===== src/rtl/clk_meas_pkg.sv =====
// Shared types and default constants for the clock period meter.
package clk_meas_pkg;

    typedef enum logic [1:0] {
        IDLE,
        WAIT_FIRST,
        MEASURE,
        LOST
    } meas_state_e;

    localparam int unsigned DEF_CNT_W       = 16;
    localparam int unsigned DEF_SYNC_STAGES = 2;
    localparam int unsigned DEF_TIMEOUT     = 1000;
    localparam int unsigned DEF_TOL         = 0;
    localparam int unsigned DEF_LOCK_CNT    = 2;

endpackage


===== src/rtl/sync_edge_det.sv =====
// Multi-flop synchroniser for an asynchronous level, plus rising-edge detect
// on the synchronised output.
module sync_edge_det
    import clk_meas_pkg::*;
#(
    parameter int unsigned SYNC_STAGES = DEF_SYNC_STAGES
) (
    input  logic clk,
    input  logic rst_n,
    input  logic d_in,
    output logic level,
    output logic rise
);

    logic [SYNC_STAGES-1:0] sync_q, sync_d;
    logic                   prev_q, prev_d;

    // Shift the raw input through the chain; remember last synchronised level.
    always_comb begin
        sync_d = {sync_q[SYNC_STAGES-2:0], d_in};
        prev_d = sync_q[SYNC_STAGES-1];
    end

    // Synchroniser and history registers.
    always_ff @(posedge clk or negedge rst_n) begin
        if (!rst_n) begin
            sync_q <= '0;
            prev_q <= 1'b0;
        end else begin
            sync_q <= sync_d;
            prev_q <= prev_d;
        end
    end

    assign level = sync_q[SYNC_STAGES-1];
    assign rise  = level & ~prev_q;

endmodule


===== src/rtl/clk_period_meter.sv =====
// Measures period and high time of a slow asynchronous clock in system-clock
// cycles, tracks lock across consecutive periods and flags loss of edges.
module clk_period_meter
    import clk_meas_pkg::*;
#(
    parameter int unsigned CNT_W       = DEF_CNT_W,
    parameter int unsigned SYNC_STAGES = DEF_SYNC_STAGES,
    parameter int unsigned TIMEOUT     = DEF_TIMEOUT,
    parameter int unsigned TOL         = DEF_TOL,
    parameter int unsigned LOCK_CNT    = DEF_LOCK_CNT
) (
    input  logic             clk,
    input  logic             rst_n,
    input  logic             clk_in,
    input  logic             en,
    output logic [CNT_W-1:0] period,
    output logic [CNT_W-1:0] high_time,
    output logic             valid,
    output logic             locked,
    output logic             lost
);

    localparam int unsigned MW = (LOCK_CNT > 1) ? $clog2(LOCK_CNT) : 1;

    localparam logic [CNT_W-1:0] CNT_MAX   = '1;
    localparam logic [CNT_W-1:0] CNT_ONE   = CNT_W'(1);
    localparam logic [CNT_W-1:0] TIMEOUT_C = CNT_W'(TIMEOUT);
    localparam logic [CNT_W:0]   TOL_C     = (CNT_W + 1)'(TOL);
    localparam logic [MW-1:0]    LOCK_TGT  = MW'(LOCK_CNT - 1);
    localparam logic [MW-1:0]    M_ONE     = MW'(1);

    logic level, rise;

    meas_state_e      state_q, state_d;
    logic [CNT_W-1:0] cnt_q, cnt_d;
    logic [CNT_W-1:0] hcnt_q, hcnt_d;
    logic [CNT_W-1:0] period_q, period_d;
    logic [CNT_W-1:0] high_q, high_d;
    logic             valid_q, valid_d;
    logic             locked_q, locked_d;
    logic             lost_q, lost_d;
    logic [MW-1:0]    match_q, match_d;
    logic             have_prev_q, have_prev_d;

    logic [CNT_W-1:0] cnt_inc, hcnt_inc, hcnt_reload;
    logic [CNT_W:0]   diff;
    logic             is_match;
    logic [MW-1:0]    match_nxt;

    sync_edge_det #(
        .SYNC_STAGES(SYNC_STAGES)
    ) u_sync (
        .clk  (clk),
        .rst_n(rst_n),
        .d_in (clk_in),
        .level(level),
        .rise (rise)
    );

    // Saturating counter increments and period match evaluation.
    always_comb begin
        cnt_inc     = (cnt_q == CNT_MAX) ? cnt_q : cnt_q + CNT_ONE;
        hcnt_inc    = (level && hcnt_q != CNT_MAX) ? hcnt_q + CNT_ONE : hcnt_q;
        hcnt_reload = level ? CNT_ONE : '0;
        diff = ({1'b0, cnt_q} >= {1'b0, period_q}) ? ({1'b0, cnt_q} - {1'b0, period_q})
                                                   : ({1'b0, period_q} - {1'b0, cnt_q});
        // A saturated count only ever matches a saturated previous period.
        is_match = have_prev_q && (diff <= TOL_C) &&
                   !((cnt_q == CNT_MAX) && (period_q != CNT_MAX));
        if (!is_match) begin
            match_nxt = '0;
        end else if (match_q >= LOCK_TGT) begin
            match_nxt = match_q;
        end else begin
            match_nxt = match_q + M_ONE;
        end
    end

    // Next-state and output logic for the measurement FSM.
    always_comb begin
        state_d     = state_q;
        cnt_d       = cnt_inc;
        hcnt_d      = hcnt_inc;
        period_d    = period_q;
        high_d      = high_q;
        valid_d     = 1'b0;
        locked_d    = locked_q;
        match_d     = match_q;
        have_prev_d = have_prev_q;

        if (!en) begin
            state_d     = IDLE;
            cnt_d       = '0;
            hcnt_d      = '0;
            locked_d    = 1'b0;
            match_d     = '0;
            have_prev_d = 1'b0;
        end else begin
            case (state_q)
                IDLE: begin
                    cnt_d   = '0;
                    hcnt_d  = '0;
                    state_d = WAIT_FIRST;
                end
                WAIT_FIRST: begin
                    if (rise) begin
                        state_d = MEASURE;
                        cnt_d   = CNT_ONE;
                        hcnt_d  = hcnt_reload;
                    end else if (cnt_q >= TIMEOUT_C) begin
                        state_d = LOST;
                    end
                end
                MEASURE: begin
                    if (rise) begin
                        cnt_d       = CNT_ONE;
                        hcnt_d      = hcnt_reload;
                        period_d    = cnt_q;
                        high_d      = hcnt_q;
                        valid_d     = 1'b1;
                        have_prev_d = 1'b1;
                        match_d     = match_nxt;
                        locked_d    = is_match && (match_nxt >= LOCK_TGT) ||
                                      (LOCK_TGT == '0);
                    end else if (cnt_q >= TIMEOUT_C) begin
                        state_d     = LOST;
                        locked_d    = 1'b0;
                        match_d     = '0;
                        have_prev_d = 1'b0;
                    end
                end
                LOST: begin
                    locked_d    = 1'b0;
                    match_d     = '0;
                    have_prev_d = 1'b0;
                    if (rise) begin
                        state_d = MEASURE;
                        cnt_d   = CNT_ONE;
                        hcnt_d  = hcnt_reload;
                    end
                end
                default: state_d = IDLE;
            endcase
        end

        lost_d = (state_d == LOST);
    end

    // State, counter and output registers.
    always_ff @(posedge clk or negedge rst_n) begin
        if (!rst_n) begin
            state_q     <= IDLE;
            cnt_q       <= '0;
            hcnt_q      <= '0;
            period_q    <= '0;
            high_q      <= '0;
            valid_q     <= 1'b0;
            locked_q    <= 1'b0;
            lost_q      <= 1'b0;
            match_q     <= '0;
            have_prev_q <= 1'b0;
        end else begin
            state_q     <= state_d;
            cnt_q       <= cnt_d;
            hcnt_q      <= hcnt_d;
            period_q    <= period_d;
            high_q      <= high_d;
            valid_q     <= valid_d;
            locked_q    <= locked_d;
            lost_q      <= lost_d;
            match_q     <= match_d;
            have_prev_q <= have_prev_d;
        end
    end

    assign period    = period_q;
    assign high_time = high_q;
    assign valid     = valid_q;
    assign locked    = locked_q;
    assign lost      = lost_q;

endmodule


===== config.mk =====
export PLATFORM = asap7
export DESIGN_NAME = clk_period_meter
export DESIGN_NICKNAME = d
export VERILOG_FILES = /design/src/rtl/clk_meas_pkg.sv /design/src/rtl/sync_edge_det.sv /design/src/rtl/clk_period_meter.sv
export SDC_FILE = /design/constraint.sdc
export NUM_CORES = 1
export LEC_CHECK = 0
export ABC_AREA = 1
export BUFFER_PORTS_ARGS = -buffer_cell BUFx2_ASAP7_75t_R
export CORE_MARGIN = 2
export CORE_UTILIZATION = 55
export CORNER = TC
export CTS_CLUSTER_SIZE = 16
export DETAILED_ROUTE_END_ITERATION = 8
export GPL_TIMING_DRIVEN = 0
export HOLD_SLACK_MARGIN = 15.0
export PLACE_DENSITY_LB_ADDON = 0.05
export SYNTH_ARGS = -nofsm -noshare
export SYNTH_HDL_FRONTEND = slang
export SYNTH_HIERARCHICAL = 1
export SYNTH_MINIMUM_KEEP_SIZE = 0
export SYNTH_SLANG_ARGS = --single-unit
export TNS_END_PERCENT = 10

===== constraint.sdc =====
# times in ps, capacitances in fF
create_clock -name clk -period 555 [get_ports clk]
set_clock_uncertainty 10 [all_clocks]
set_input_delay 55.5 -clock clk [delete_from_list [all_inputs] [get_ports clk]]
set_output_delay 55.5 -clock clk [all_outputs]
set_load 0.5 [all_outputs]

==> Yosys cells after proc, flatten, opt, wreduce, memory -nomap -nowiden <==
Index checks and enable logic that the tools add are counted.
Widths: inputs -> output; s select.
{ "word_totals": {"word_cells": 76, "input_bits": 4, "output_inout_bits": 35, "regBits": 74} }
{ "op_classes": {"n_lt_le_gt_ge": 5, "bitwise_logic": 2, "addsub": 5, "n_mux": 31, "reduce_logical": 10, "n_eq_ne": 11} }
{ "ops": {"columns": ["operator", "count"], "rows": [
  ["$mux 16", 6],
  ["$pmux 16 s2", 2],
  ["$sub 16x16->17", 2],
  ["$add 16x1->16 const B", 2],
  ["$ne 16x16->1 const B", 2],
  ["$le 17x1->1 const B", 1],
  ["$mux 17", 1],
  ["$eq 16x16->1 const B", 1],
  ["$ge 16x10->1 const B", 1],
  ["$ge 16x16->1", 1],
  ["$mux 1", 13],
  ["$mux 2", 5],
  ["$ne 4x4->1 const B", 2],
  ["$pmux 2 s4", 1],
  ["$eq 2x2->1 const B", 3],
  ["$pmux 1 s2", 3],
  ["$logic_and 1x1->1", 5],
  ["$ne 4x2->1 const B", 1],
  ["$ne 3x1->1 const B", 1],
  ["$reduce_and 3->1", 1],
  ["$reduce_or 3->1", 1],
  ["$eq 2x1->1 const B", 1],
  ["$ge 1x1->1 const B", 2],
  ["$logic_not 2->1", 1],
  ["5 further kinds", 5]
]} }

==> Logic depth before layout (Yosys ltp) <==
Gate-level depths: netlist of the first run.
{ "logic_depth": {"ltp_word": 11, "mapped_depth": 16, "depth_no_buf": 15} }

==> Hierarchy <==
Netlist of the first run, hierarchy kept.
{ "by_module_without_submodules": {"columns": ["mod", "seq_area_each_um2", "n_inst", "area_each_um2", "cells_each"], "rows": [
  ["clk_period_meter", 26.536, 1, 90.717, 771],
  ["sync_edge_det", 1.137, 1, 1.487, 8]
]} }

==> Worst setup path before layout of the first run <==
No wires, ideal clock.
{ "synth_timing": {"path_type": "register -> register", "start": "register cnt_q[5]", "end": "register locked_q (netlist: locked)", "stages_incl_launch_ff": 15, "n_path_buf": 1, "setup_time_ps": 23.2, "t_arrival_ps": 370.6, "path_slack_ps": 151.2, "required_ps": 521.8, "period_less_slack_ps": 403.8, "path_cell_list": "DFFASRHQNx1 INVx2 NAND2x1 NAND2x1 NOR2x1 NAND2x1 OAI21x1 AOI21x1 BUFx12f OAI21x1 NAND2x1 OAI21x1 NOR2x1 NAND3x1 OAI21x1"} }
{ "synth_via": {"elab_chain_cells": 11, "word_cells_on_any_way": 19, "cone_classes": "add/sub (2); order compare (4); eq/ne (2); mux (5); reduce/logical (6)"} }
{ "synth_lines": {"columns": ["element", "line", "source"], "rows": [
  ["from (decl)", "clk_period_meter.sv:35", "logic [CNT_W-1:0] cnt_q, cnt_d;"],
  ["from (signal assigned)", "clk_period_meter.sv:164", "cnt_q <= cnt_d;"],
  ["$sub 16x16->17, or another cell as far along", "clk_period_meter.sv:66", ": ({1'b0, period_q} - {1'b0, cnt_q});"],
  ["$mux 17", "clk_period_meter.sv:65", "diff = ({1'b0, cnt_q} >= {1'b0, period_q}) ? ({1'b0, cnt_q} - {1'b0, period_q})"],
  ["$le 17x1->1", "clk_period_meter.sv:68", "is_match = have_prev_q && (diff <= TOL_C) &&"],
  ["$logic_and 1x1->1 (2 in series)", "clk_period_meter.sv:68", null],
  ["$mux 1", "clk_period_meter.sv:70", "if (!is_match) begin"],
  ["$ge 1x1->1", "clk_period_meter.sv:123", "locked_d = is_match && (match_nxt >= LOCK_TGT) ||"],
  ["$logic_and 1x1->1", "clk_period_meter.sv:123", null],
  ["$mux 1", "clk_period_meter.sv:115", "if (rise) begin"],
  ["$pmux 1 s2", "clk_period_meter.sv:99", "case (state_q)"],
  ["$mux 1", "clk_period_meter.sv:91", "if (!en) begin"],
  ["to (signal assigned)", "clk_period_meter.sv:169", "locked_q <= locked_d;"],
  ["to (decl)", "clk_period_meter.sv:40", "logic locked_q, locked_d;"]
]} }
Several ways; a longest one is shown, not always the timed one.
A chain may end at the register's enable or synchronous reset.

==> Worst setup path after layout of the first run <==
Same ends and word-level chain as after synthesis.

==> impl_metrics.env, run 1 <==
export IMPL_outcome="finished, final reports clean"
export IMPL_critPathMaxStageDelay_ps=85
export IMPL_ys_seq_area_share_pct=30.0
export IMPL_n_antenna_cell=0
export IMPL_dieArea_sq_um=287
export IMPL_regArea_sq_um=27.7
export IMPL_drc=0
export IMPL_tightest_slew_ps=116
export IMPL_drt_vias_per_instance=6.81
export IMPL_cts_tree="built"
export IMPL_yosys_area_share_simple_pct=30.9
export IMPL_layout_setup_ws_ps=103
export IMPL_dp_hpwl_microns=1690
export IMPL_grt_start_max_net_pins=32
export IMPL_drtIter0Drc=137
export IMPL_fin_nets=910
export IMPL_detail_route_wl_per_cell_microns=2.00
export IMPL_ys_warn_count=33
export IMPL_synth_area_sq_um=92.2
export IMPL_dr_pass1_iters=4
export IMPL_postRouteAntennaNets=0
export IMPL_io_buffer_count=38
export IMPL_clk_pin_slew_worst_paths_ps=24
export IMPL_fillers=945
export IMPL_end_kind="flip-flop"
export IMPL_fin_cells=1005
export IMPL_async_flop_share_pct=100
export IMPL_criticalPathCategory="reg2reg"
export IMPL_synth_top_cell_by_area="DFFASRHQNx1"
export IMPL_start_util_pct=56.5
export IMPL_critPathTopFamily="simple AND/OR/NAND/NOR gates"
export IMPL_post_cts_resized=0
export IMPL_cts_buffers=9
export IMPL_place_inst=984
export IMPL_gp_congestion=0.582
export IMPL_slowest_stage="DFFASRHQNx1"
export IMPL_cts_setup_buffers=0
export IMPL_crit_fanout=10
export IMPL_hp_class="in2async"
export IMPL_synth_area_top_cells="DFFASRHQNx1 (30%), NAND2x1 (10%), OAI21x1 (9.4%), NOR2x1 (9.3%), AOI21x1 (8.9%)"
export IMPL_synth_ff_type="DFFASRHQNx1"
export IMPL_path_cells="INVx2, NAND2x1, NAND2x1, NOR2x1, NAND2x1, OAI21x1, AOI21x1, BUFx12f, NOR2x1, OAI21x1, OAI21x1, NOR2x1, NAND3x1, OAI21x1"
export IMPL_grt_usage_pct=8.62
export IMPL_final_setup_tns_ps=0
export IMPL_cts_hold_buffers=5
export IMPL_rows=47
export IMPL_synth_compound_area_share_pct=25.8
export IMPL_multi_input_area_sq_um=56.1
export IMPL_cts_buffer_depth=2
export IMPL_slew_violations=0
export IMPL_die_w_microns=16.9
export IMPL_cts_root_buf="BUFx4"
export IMPL_ys_types=31
export IMPL_core_sq_um=163
export IMPL_cts_sinks=73
export IMPL_grt_pass1_vias=6416
export IMPL_drt_total_wl_microns=2010
export IMPL_arrival_ps=490
export IMPL_yosys_area_share_adder_pct=0
export IMPL_clock_latency_ps=66
export IMPL_setup_viol=0
export IMPL_finalCritPeriodShare_pct=81.5
export IMPL_maxCapViolCount=0
export IMPL_grt_first_pass_wirelength_microns=3180
export IMPL_p_leak_nw=99.3
export IMPL_critPathBufInv=2
export IMPL_grt_setup_unrepaired="no"
export IMPL_cpMostUsedCell="OAI21x1"
export IMPL_syn_inst=779
export IMPL_yosysTopAreaCellShare_pct=30.0
export IMPL_fmax_mhz=2210
export IMPL_final_hold_viol_count=0
export IMPL_yosys_area_share_xor_xnor_pct=4.19
export IMPL_synth_ff_latch_count=73
export IMPL_period_needed_ps=452
export IMPL_io_pins=39
export IMPL_powerDensity_mw_per_mm2=2630
export IMPL_drive_gt1_share_pct=18.9
export IMPL_vias=6845
export IMPL_critPathRequiredTime_ps=593
export IMPL_post_synth_cell_area_avg_sq_um=0.118
export IMPL_die_h_microns=16.9
export IMPL_power_total_mw=0.272
export IMPL_h_tree_depth=3
export IMPL_overflow=0
export IMPL_slew_headroom_pct=63.6
export IMPL_pre_cts_ws_ps=105
export IMPL_start_kind="flip-flop"
export IMPL_area_growth_pct=12.3
export IMPL_synth_comb_area_leader="simple AND/OR/NAND/NOR gates"
export IMPL_ir_drop_uv=1510
-- placed cells by master, fill, tap and decap left out, types with 3 or more instances in the layout --
cell,n
INVx3,3
INVx1,105
TIEHIx1,73
INVx2,8
BUFx2,61
XOR2x2,13
AND3x1,52
BUFx3,11
AOI21x1,70
OAI21x1,74
AND4x1,7
OR3x1,3
DFFASRHQNx1,73
AO21x1,61
AND2x2,26
XNOR2x2,10
BUFx6f,5
NOR2x2,4
OA21x2,11
NOR2x1,98
NAND2x1,108
BUFx4,9
NAND3x1,8
-- per-layer routing --
| metal | vias up | wire length (microns) | GRT usage, % |
|---|---|---|---|
| M1 | 2681 | - | - |
| M2 | 3782 | 675 | 17.5 |
| M3 | 332 | 1140 | 20.1 |
| M4 | 50 | 148 | 1.76 |
| M5 | 0 | 50 | 1.92 |
| M6 | 0 | 0 | 0 |
| M7 | - | 0 | 0 |
-- state kept, by name (all words and copies together) (netlist names), 2 cells and up --
signal         cells
cnt_q             16
hcnt_q            16
high_time         16
period            16
state_q            2
u_sync/sync_q      2
-- cell usage after synthesis (all sizes together), types with 3 or more instances --
cell type and n:
NAND3 8, XNOR2 11, NOR2 102, INV 115
AND3 52, AO21 61, NAND2 110, BUF 33
OAI21 74, AND4 7, DFFASRHQN 73, AND2 27
OR3 3, XOR2 13, OA21 11, AOI21 70
-- report_power, final --
part | total (mW) | leakage (nW) | internal (mW) | switching, mW
Sequential | 0.0909 | 10.4 | 0.0888 | 0.00201
Combinational | 0.0757 | 86.8 | 0.0275 | 0.0482
Clock | 0.106 | 2.05 | 0.0478 | 0.0580
-- final cells by class --
| type | count | area share (%) |
|---|---|---|
| multi-input cells | 556 | 54.2 |
| flip-flops and latches | 73 | 26.7 |
| inverters | 115 | 5.03 |
| clock buffers | 13 | 1.37 |
| tie cells | 73 | 3.08 |
| well taps | 94 | 2.65 |
| repair buffers | 45 | 3.65 |
| plain buffers | 33 | 3.01 |
| clock inverters | 3 | 0.282 |
-- worst paths after layout --
check,startpoint,to,slack (ps),cells after the start
max reg2reg,cnt_q[5],locked,103,14
max in group asynchronous,rst_n,cnt_q[3],481,3
min,rst_n,high_time[8],19,3
max,cnt_q[5],locked,103,14
min in group clk,en,cnt_q[0],24,3
min reg2reg,u_sync/sync_q[0],u_sync/sync_q[1],38,1
-- worst register-to-register path: stages, from the launching register on --
cell	delay (ps)
DFFASRHQNx1	85
INVx2	28
NAND2x1	24
NAND2x1	27
NOR2x1	22
NAND2x1	22
OAI21x1	23
AOI21x1	61
BUFx12f	43
NOR2x1	14
OAI21x1	19
OAI21x1	16
NOR2x1	16
NAND3x1	12
OAI21x1	13
-- metrics by stage --
| stage | util (%) | hold WS (ps) | instance area [sq um] |
|---|---|---|---|
| 3_5_place_dp | 62.2 | 37.9 | 101 |
| 3_3_place_gp | 61.8 | 36.8 | 101 |
| 5_1_grt | 63.5 | 16.9 | 104 |
| 6_report | 63.5 | 19.0 | 104 |
| 4_1_cts | 63.5 | 19.7 | 104 |
| 2_1_floorplan | - | 24.3 | 95.3 |
-- kinds of logic (layout without fill, tap and decap cells) --
logic type | after synthesis | in the layout
XOR/XNOR | 24 | 24
AO/OA/AOI/OAI | 220 | 220
flip-flops | 73 | 73
AND/OR/NAND/NOR | 312 | 312
other | 2 | 73
buffers and inverters | 148 | 209
Note: power is estimated with default switching activity, not from simulation.
==> inputs of run 2 (changes only) <==
clock period = 445 ps   (was 555 ps; I/O delays follow)
==> run 2 against run 1 <==
Compared with the run above:
- sequential cell count unchanged
- worst setup slack lost 85 ps
- hold slack is essentially flat
- largest cell class unchanged
- utilization rose by 0.46 points
- critical endpoint unchanged
- non-clock buffer count is 8 higher
- fmax is 5.8% higher
- sequential power increased by 24%
==> impl_metrics.env, run 2 (synthesis results as in run 1) <==
export IMPL_criticalPathCategory="reg2reg"
export IMPL_postRouteAntennaNets=0
export IMPL_p_leak_nw=101
export IMPL_critPathRequiredTime_ps=483
export IMPL_slowest_stage="DFFASRHQNx1"
export IMPL_drt_total_wl_microns=2010
export IMPL_cts_sinks=73
export IMPL_drc=0
export IMPL_wl_m4_microns=148
export IMPL_arrival_ps=466
export IMPL_period_needed_ps=427
export IMPL_core_sq_um=163
export IMPL_die_h_microns=16.9
export IMPL_grt_start_max_net_pins=32
export IMPL_gp_congestion=0.582
export IMPL_detail_route_wl_per_cell_microns=1.99
export IMPL_clk_pin_slew_worst_paths_ps=24
export IMPL_wl_m3_microns=1140
export IMPL_drtIter0Drc=117
export IMPL_critPathMaxStageDelay_ps=81
export IMPL_fillers=939
export IMPL_path_cells="INVx2, NOR2x1, NOR2x1, NAND2x1, NOR2x1, AOI21x1, OAI21x1, BUFx4f, OAI21x1, NAND2x1, OAI21x1, NOR2x1, NAND3x1, OAI21x1"
export IMPL_clock_latency_ps=65
export IMPL_rows=47
export IMPL_vias=6806
export IMPL_grt_setup_unrepaired="no"
export IMPL_finalCritPeriodShare_pct=96.1
export IMPL_io_pins=39
export IMPL_grt_usage_pct=8.65
export IMPL_place_inst=984
export IMPL_rrSetupSlack_ps=18
export IMPL_grt_first_pass_wirelength_microns=3190
export IMPL_area_growth_pct=13.1
export IMPL_fmax_mhz=2340
export IMPL_dp_hpwl_microns=1690
export IMPL_cts_buffer_depth=2
export IMPL_critPathTopFamily="simple AND/OR/NAND/NOR gates"
export IMPL_slew_headroom_pct=74.2
export IMPL_n_antenna_cell=0
export IMPL_m2_length_microns=672
export IMPL_ir_drop_uv=1890
export IMPL_io_buffer_count=38
export IMPL_dr_pass1_iters=4
export IMPL_drt_vias_per_instance=6.72
export IMPL_final_setup_tns_ps=0
export IMPL_h_tree_depth=3
export IMPL_fin_nets=918
export IMPL_final_hold_viol_count=0
export IMPL_multi_input_area_sq_um=56.1
export IMPL_drive_gt1_share_pct=19.8
export IMPL_tightest_slew_ps=82.6
export IMPL_start_util_pct=56.5
export IMPL_maxCapViolCount=0
export IMPL_final_common_cell="NAND2x1"
export IMPL_outcome="finished, final reports clean"
export IMPL_setup_viol=0
export IMPL_hp_class="in2reg"
export IMPL_slew_violations=0
export IMPL_final_cell_mix="NAND2x1 (108), INVx1 (103), NOR2x1 (98)"
export IMPL_fin_cells=1013
export IMPL_crit_fanout=10
export IMPL_overflow=0
export IMPL_regArea_sq_um=27.7
export IMPL_start_kind="flip-flop"
export IMPL_powerDensity_mw_per_mm2=3270
export IMPL_grt_pass1_vias=6467
export IMPL_die_w_microns=16.9
export IMPL_dieArea_sq_um=287
export IMPL_critPathBufInv=2
export IMPL_cts_tree="built"
export IMPL_end_kind="flip-flop"
export IMPL_cts_root_buf="BUFx4"
export IMPL_cts_buffers=9
## run 2: cell types whose count changed in the layout (fill, tap and decap cells not counted), sizes merged
cell  previous run  this run
BUF             91        99
## run 2: repair_timing
action	CTS	global route
resized for setup	0	4
hold buffers	7	0
endpoints found under the hold margin	15	0
setup buffers	4	2
setup endpoints to repair	1	1
pin swaps	1	0
## run 2: area by class of cell
| class | count | share of cell area, % |
|---|---|---|
| plain buffers | 33 | 3.05 |
| clock buffers | 13 | 1.36 |
| clock inverters | 3 | 0.280 |
| inverters | 115 | 5.02 |
| multi-input cells | 556 | 53.8 |
| flip-flops and latches | 73 | 26.5 |
| well taps | 94 | 2.63 |
| tie cells | 73 | 3.06 |
| repair buffers | 53 | 4.26 |
## run 2: per-stage QoR
stage	util [%]	hold WS, ps	power [mW]	instance area, sq um	setup WS, ps
after global placement	61.8	36.8	0.208	101	-3.41
final	63.9	19.0	0.341	104	17.5
after detailed placement	62.2	37.9	0.210	101	-4.91
after floorplan	-	13.3	0.194	95.3	41.2
after global routing	63.9	16.0	0.354	104	0.637
after CTS	63.8	15.9	0.342	104	4.55
## run 2: path summary, 6_finish.rpt
kind | start | to | cells past startpoint
max in group asynchronous | rst_n | cnt_q[3] | 4
min in group asynchronous | rst_n | period[6] | 4
worst min-delay path | clk_in | u_sync/sync_q[0] | 4
worst min register to register | u_sync/sync_q[0] | u_sync/sync_q[1] | 1
worst max register to register | cnt_q[5] | locked | 14
worst max-delay path | cnt_q[5] | locked | 14
## run 2: worst reg2reg max path, stage by stage, from the launching register on
cell and delay [ps]:
DFFASRHQNx1 81, INVx2 27, NOR2x1 26, NOR2x1 31, NAND2x1 27, NOR2x1 17
AOI21x1 15, OAI21x1 40, BUFx4f 43, OAI21x1 22, NAND2x1 19, OAI21x1 13
NOR2x1 16, NAND3x1 12, OAI21x1 13
## run 2: report_power, final
group	internal (mW)	total, mW	switching [mW]	leakage (nW)
clock	0.0596	0.132	0.0720	2.05
sequential	0.111	0.113	0.00250	10.4
combinational	0.0357	0.0964	0.0606	88.3
## run 2: metal layers
| layer | up-vias | part of all wire [%] | global-route usage, % |
|---|---|---|---|
| M7 | - | 0 | 0 |
| M6 | 0 | 0 | 0 |
| M5 | 0 | 2.4 | 1.95 |
| M4 | 50 | 7.4 | 1.76 |
| M3 | 330 | 57 | 20.3 |
| M2 | 3729 | 33 | 17.4 |
| M1 | 2697 | - | - |
==> inputs of run 3 (changes only) <==
ABC_AREA = unset   (was 1)
==> run 3 against run 2 <==
Compared with the run above:
- the flow now finishes with violations (negative setup slack)
- final cell count shrank 20%
- fmax decreased by 8.2%
- synthesized cell count decreased by 29%
- critical path type unchanged
- critical endpoint unchanged
- largest cell class unchanged
- largest power group is now combinational cells
==> impl_metrics.env, run 3 <==
export IMPL_cts_buffer_depth=2
export IMPL_rrSetupSlack_ps=-21
export IMPL_clk_pin_slew_worst_paths_ps=24
export IMPL_start_util_pct=56.8
export IMPL_cts_sinks=73
export IMPL_critPathRequiredTime_ps=484
export IMPL_layout_setup_ws_ps=-20.8
export IMPL_async_flop_share_pct=100
export IMPL_final_common_cell="NAND2x1"
export IMPL_ys_warn_count=33
export IMPL_slew_headroom_pct=81.3
export IMPL_h_tree_depth=3
export IMPL_rows=42
export IMPL_synth_area_top_cells="DFFASRHQNx1 (37%), NAND2x1 (9.3%), OA21x2 (5.9%), AND3x1 (3.6%), INVx1 (3.6%)"
export IMPL_tightest_slew_ps=59.8
export IMPL_fillers=692
export IMPL_m2_usage_pct=16.2
export IMPL_cts_buffers=9
export IMPL_fin_util_pct=68.4
export IMPL_grt_setup_unrepaired="yes"
export IMPL_synth_area_sq_um=74.4
export IMPL_hold_depth=3
export IMPL_vias=5579
export IMPL_final_setup_tns_ps=-20.8
export IMPL_regArea_sq_um=27.7
export IMPL_ir_drop_uv=2090
export IMPL_area_growth_pct=20.5
export IMPL_placed_area_sq_um=82.7
export IMPL_drc=0
export IMPL_use_m4_pct=1.57
export IMPL_detail_route_wl_per_cell_microns=1.98
export IMPL_grt_usage_pct=7.90
export IMPL_core_sq_um=131
export IMPL_multi_input_area_sq_um=41.4
export IMPL_rr_startpoint="cnt_q[15]"
export IMPL_ys_types=43
export IMPL_r2r_end="locked"
export IMPL_drtIter0Drc=164
export IMPL_critPathMaxStageDelay_ps=61
export IMPL_criticalPathCategory="reg2reg"
export IMPL_postRouteAntennaNets=0
export IMPL_die_h_microns=15.6
export IMPL_drt_total_wl_microns=1600
export IMPL_power_total_mw=0.564
export IMPL_yosysMostFrequentCell="NAND2x1"
export IMPL_arrival_ps=505
export IMPL_drive_gt1_share_pct=39.3
export IMPL_synth_common_cells="NAND2x1 (79), DFFASRHQNx1 (73), INVx1 (61)"
export IMPL_die_w_microns=15.6
export IMPL_drt_vias_per_instance=6.92
export IMPL_final_hold_viol_count=0
export IMPL_dr_pass1_iters=4
export IMPL_synth_top_cell_by_area="DFFASRHQNx1"
export IMPL_dp_hpwl_microns=1190
export IMPL_synth_ff_latch_count=73
export IMPL_path_cells="BUFx4f, XNOR2x2, AND4x2, AND2x2, AO22x2, AOI211x1, BUFx6f, BUFx6f, AND3x1, AO21x1, XNOR2x2, AND4x1, AND5x1, AO21x2"
export IMPL_rr_worst_depth=14
export IMPL_post_synth_cell_area_avg_sq_um=0.135
export IMPL_min_to="state_q[1]"
export IMPL_fmax_mhz=2150
export IMPL_maxCapViolCount=0
export IMPL_setup_viol=1
export IMPL_io_buffer_count=38
export IMPL_fin_nets=722
export IMPL_grt_pass1_vias=5355
export IMPL_violations="negative setup slack"
export IMPL_grt_first_pass_wirelength_microns=2550
export IMPL_outcome="complete, but fails checks"
export IMPL_n_antenna_cell=0
export IMPL_yosysTopAreaCellShare_pct=37.2
export IMPL_hold_start="en"
export IMPL_slew_violations=0
export IMPL_crit_fanout=10
export IMPL_syn_inst=553
export IMPL_overflow=0
export IMPL_ys_seq_area_share_pct=37.2
export IMPL_final_cell_mix="NAND2x1 (78), DFFASRHQNx1 (73), TIEHIx1 (73)"
export IMPL_dieArea_sq_um=244
export IMPL_grt_start_max_net_pins=74
export IMPL_cts_tree="built"
export IMPL_m3_usage_pct=17.8
export IMPL_cts_root_buf="BUFx4"
export IMPL_finalCritPeriodShare_pct=105
export IMPL_slowest_stage="DFFASRHQNx1"
export IMPL_end_kind="flip-flop"
export IMPL_start_kind="flip-flop"
export IMPL_gp_congestion=0.533
export IMPL_powerDensity_mw_per_mm2=6290
export IMPL_period_needed_ps=466
export IMPL_io_pins=39
export IMPL_p_leak_nw=74.1
export IMPL_clock_latency_ps=63
export IMPL_finish_instance_area_sq_um=89.6
export IMPL_hp_class="in2reg"
export IMPL_synth_ff_type="DFFASRHQNx1"
export IMPL_pre_cts_ws_ps=-43.1
export IMPL_grt_busiest_layer="M3"
## run 3: final cells by class
cell class,instances,share of cell area [%]
Inverter,64,3.24
Clock buffer,14,1.95
Tie cell,73,3.56
Multi-Input combinational cell,387,46.2
Tap cell,84,2.73
Timing Repair Buffer,83,8.26
Buffer,27,3.09
Sequential cell,73,30.9
Clock inverter,1,0.0813
## run 3: critical path, delay by kind of cell (launching register included)
| kind | cells | cell delay (ps) |
|---|---|---|
| compound gates | 4 | 84 |
| buf+inv | 3 | 77 |
| xor+xnor | 2 | 63 |
| simple gates | 5 | 152 |
| flops | 1 | 61 |
## run 3: cell families after synthesis
| family | Yosys count | share of synthesized area (%) |
|---|---|---|
| flops | 73 | 37.2 |
| simple gates | 214 | 26.1 |
| other cells | 2 | 0.118 |
| fa+ha+maj | 16 | 2.82 |
| compound gates | 126 | 19.6 |
| buf+inv | 91 | 7.41 |
| xor+xnor | 31 | 6.74 |
## run 3: power by group
group | internal [mW] | switching (mW)
Sequential | 0.165 | 0.0148
Clock | 0.0730 | 0.0641
Combinational | 0.128 | 0.118
## run 3: per-stage QoR
stage               hold slack, ps  std cells
floorplan                     13.3        624
global placement              38.9        746
detailed placement            39.2        746
CTS                           16.5        801
global route                  16.9        806
finish                        19.5        806
## run 3: worst max-delay path by stage
stage / start / endpoint / slack, ps / cells after the start
final: cnt_q[15] / locked / -21 / 14
after global routing: cnt_q[8] / locked / -35 / 14
after CTS: cnt_q[3] / locked / -20 / 14
after detailed placement: cnt_q[4] / locked / -43 / 12
after global placement: period[13] / locked / -40 / 11
after floorplan: period[13] / locked / 1 / 12
## run 3: timing repair
action	CTS	global route
cloned	1	0
hold buffers	5	3
endpoints found under the setup margin	2	8
setup buffers	34	0
endpoints found under the hold margin	5	13
pin swaps	20	5
resized for setup	16	3
## run 3: metal layers
metal	vias up	wire length, microns
M6	0	0
M7	-	0
M2	3109	561
M3	282	866
M4	54	110
M1	2134	-
M5	0	59
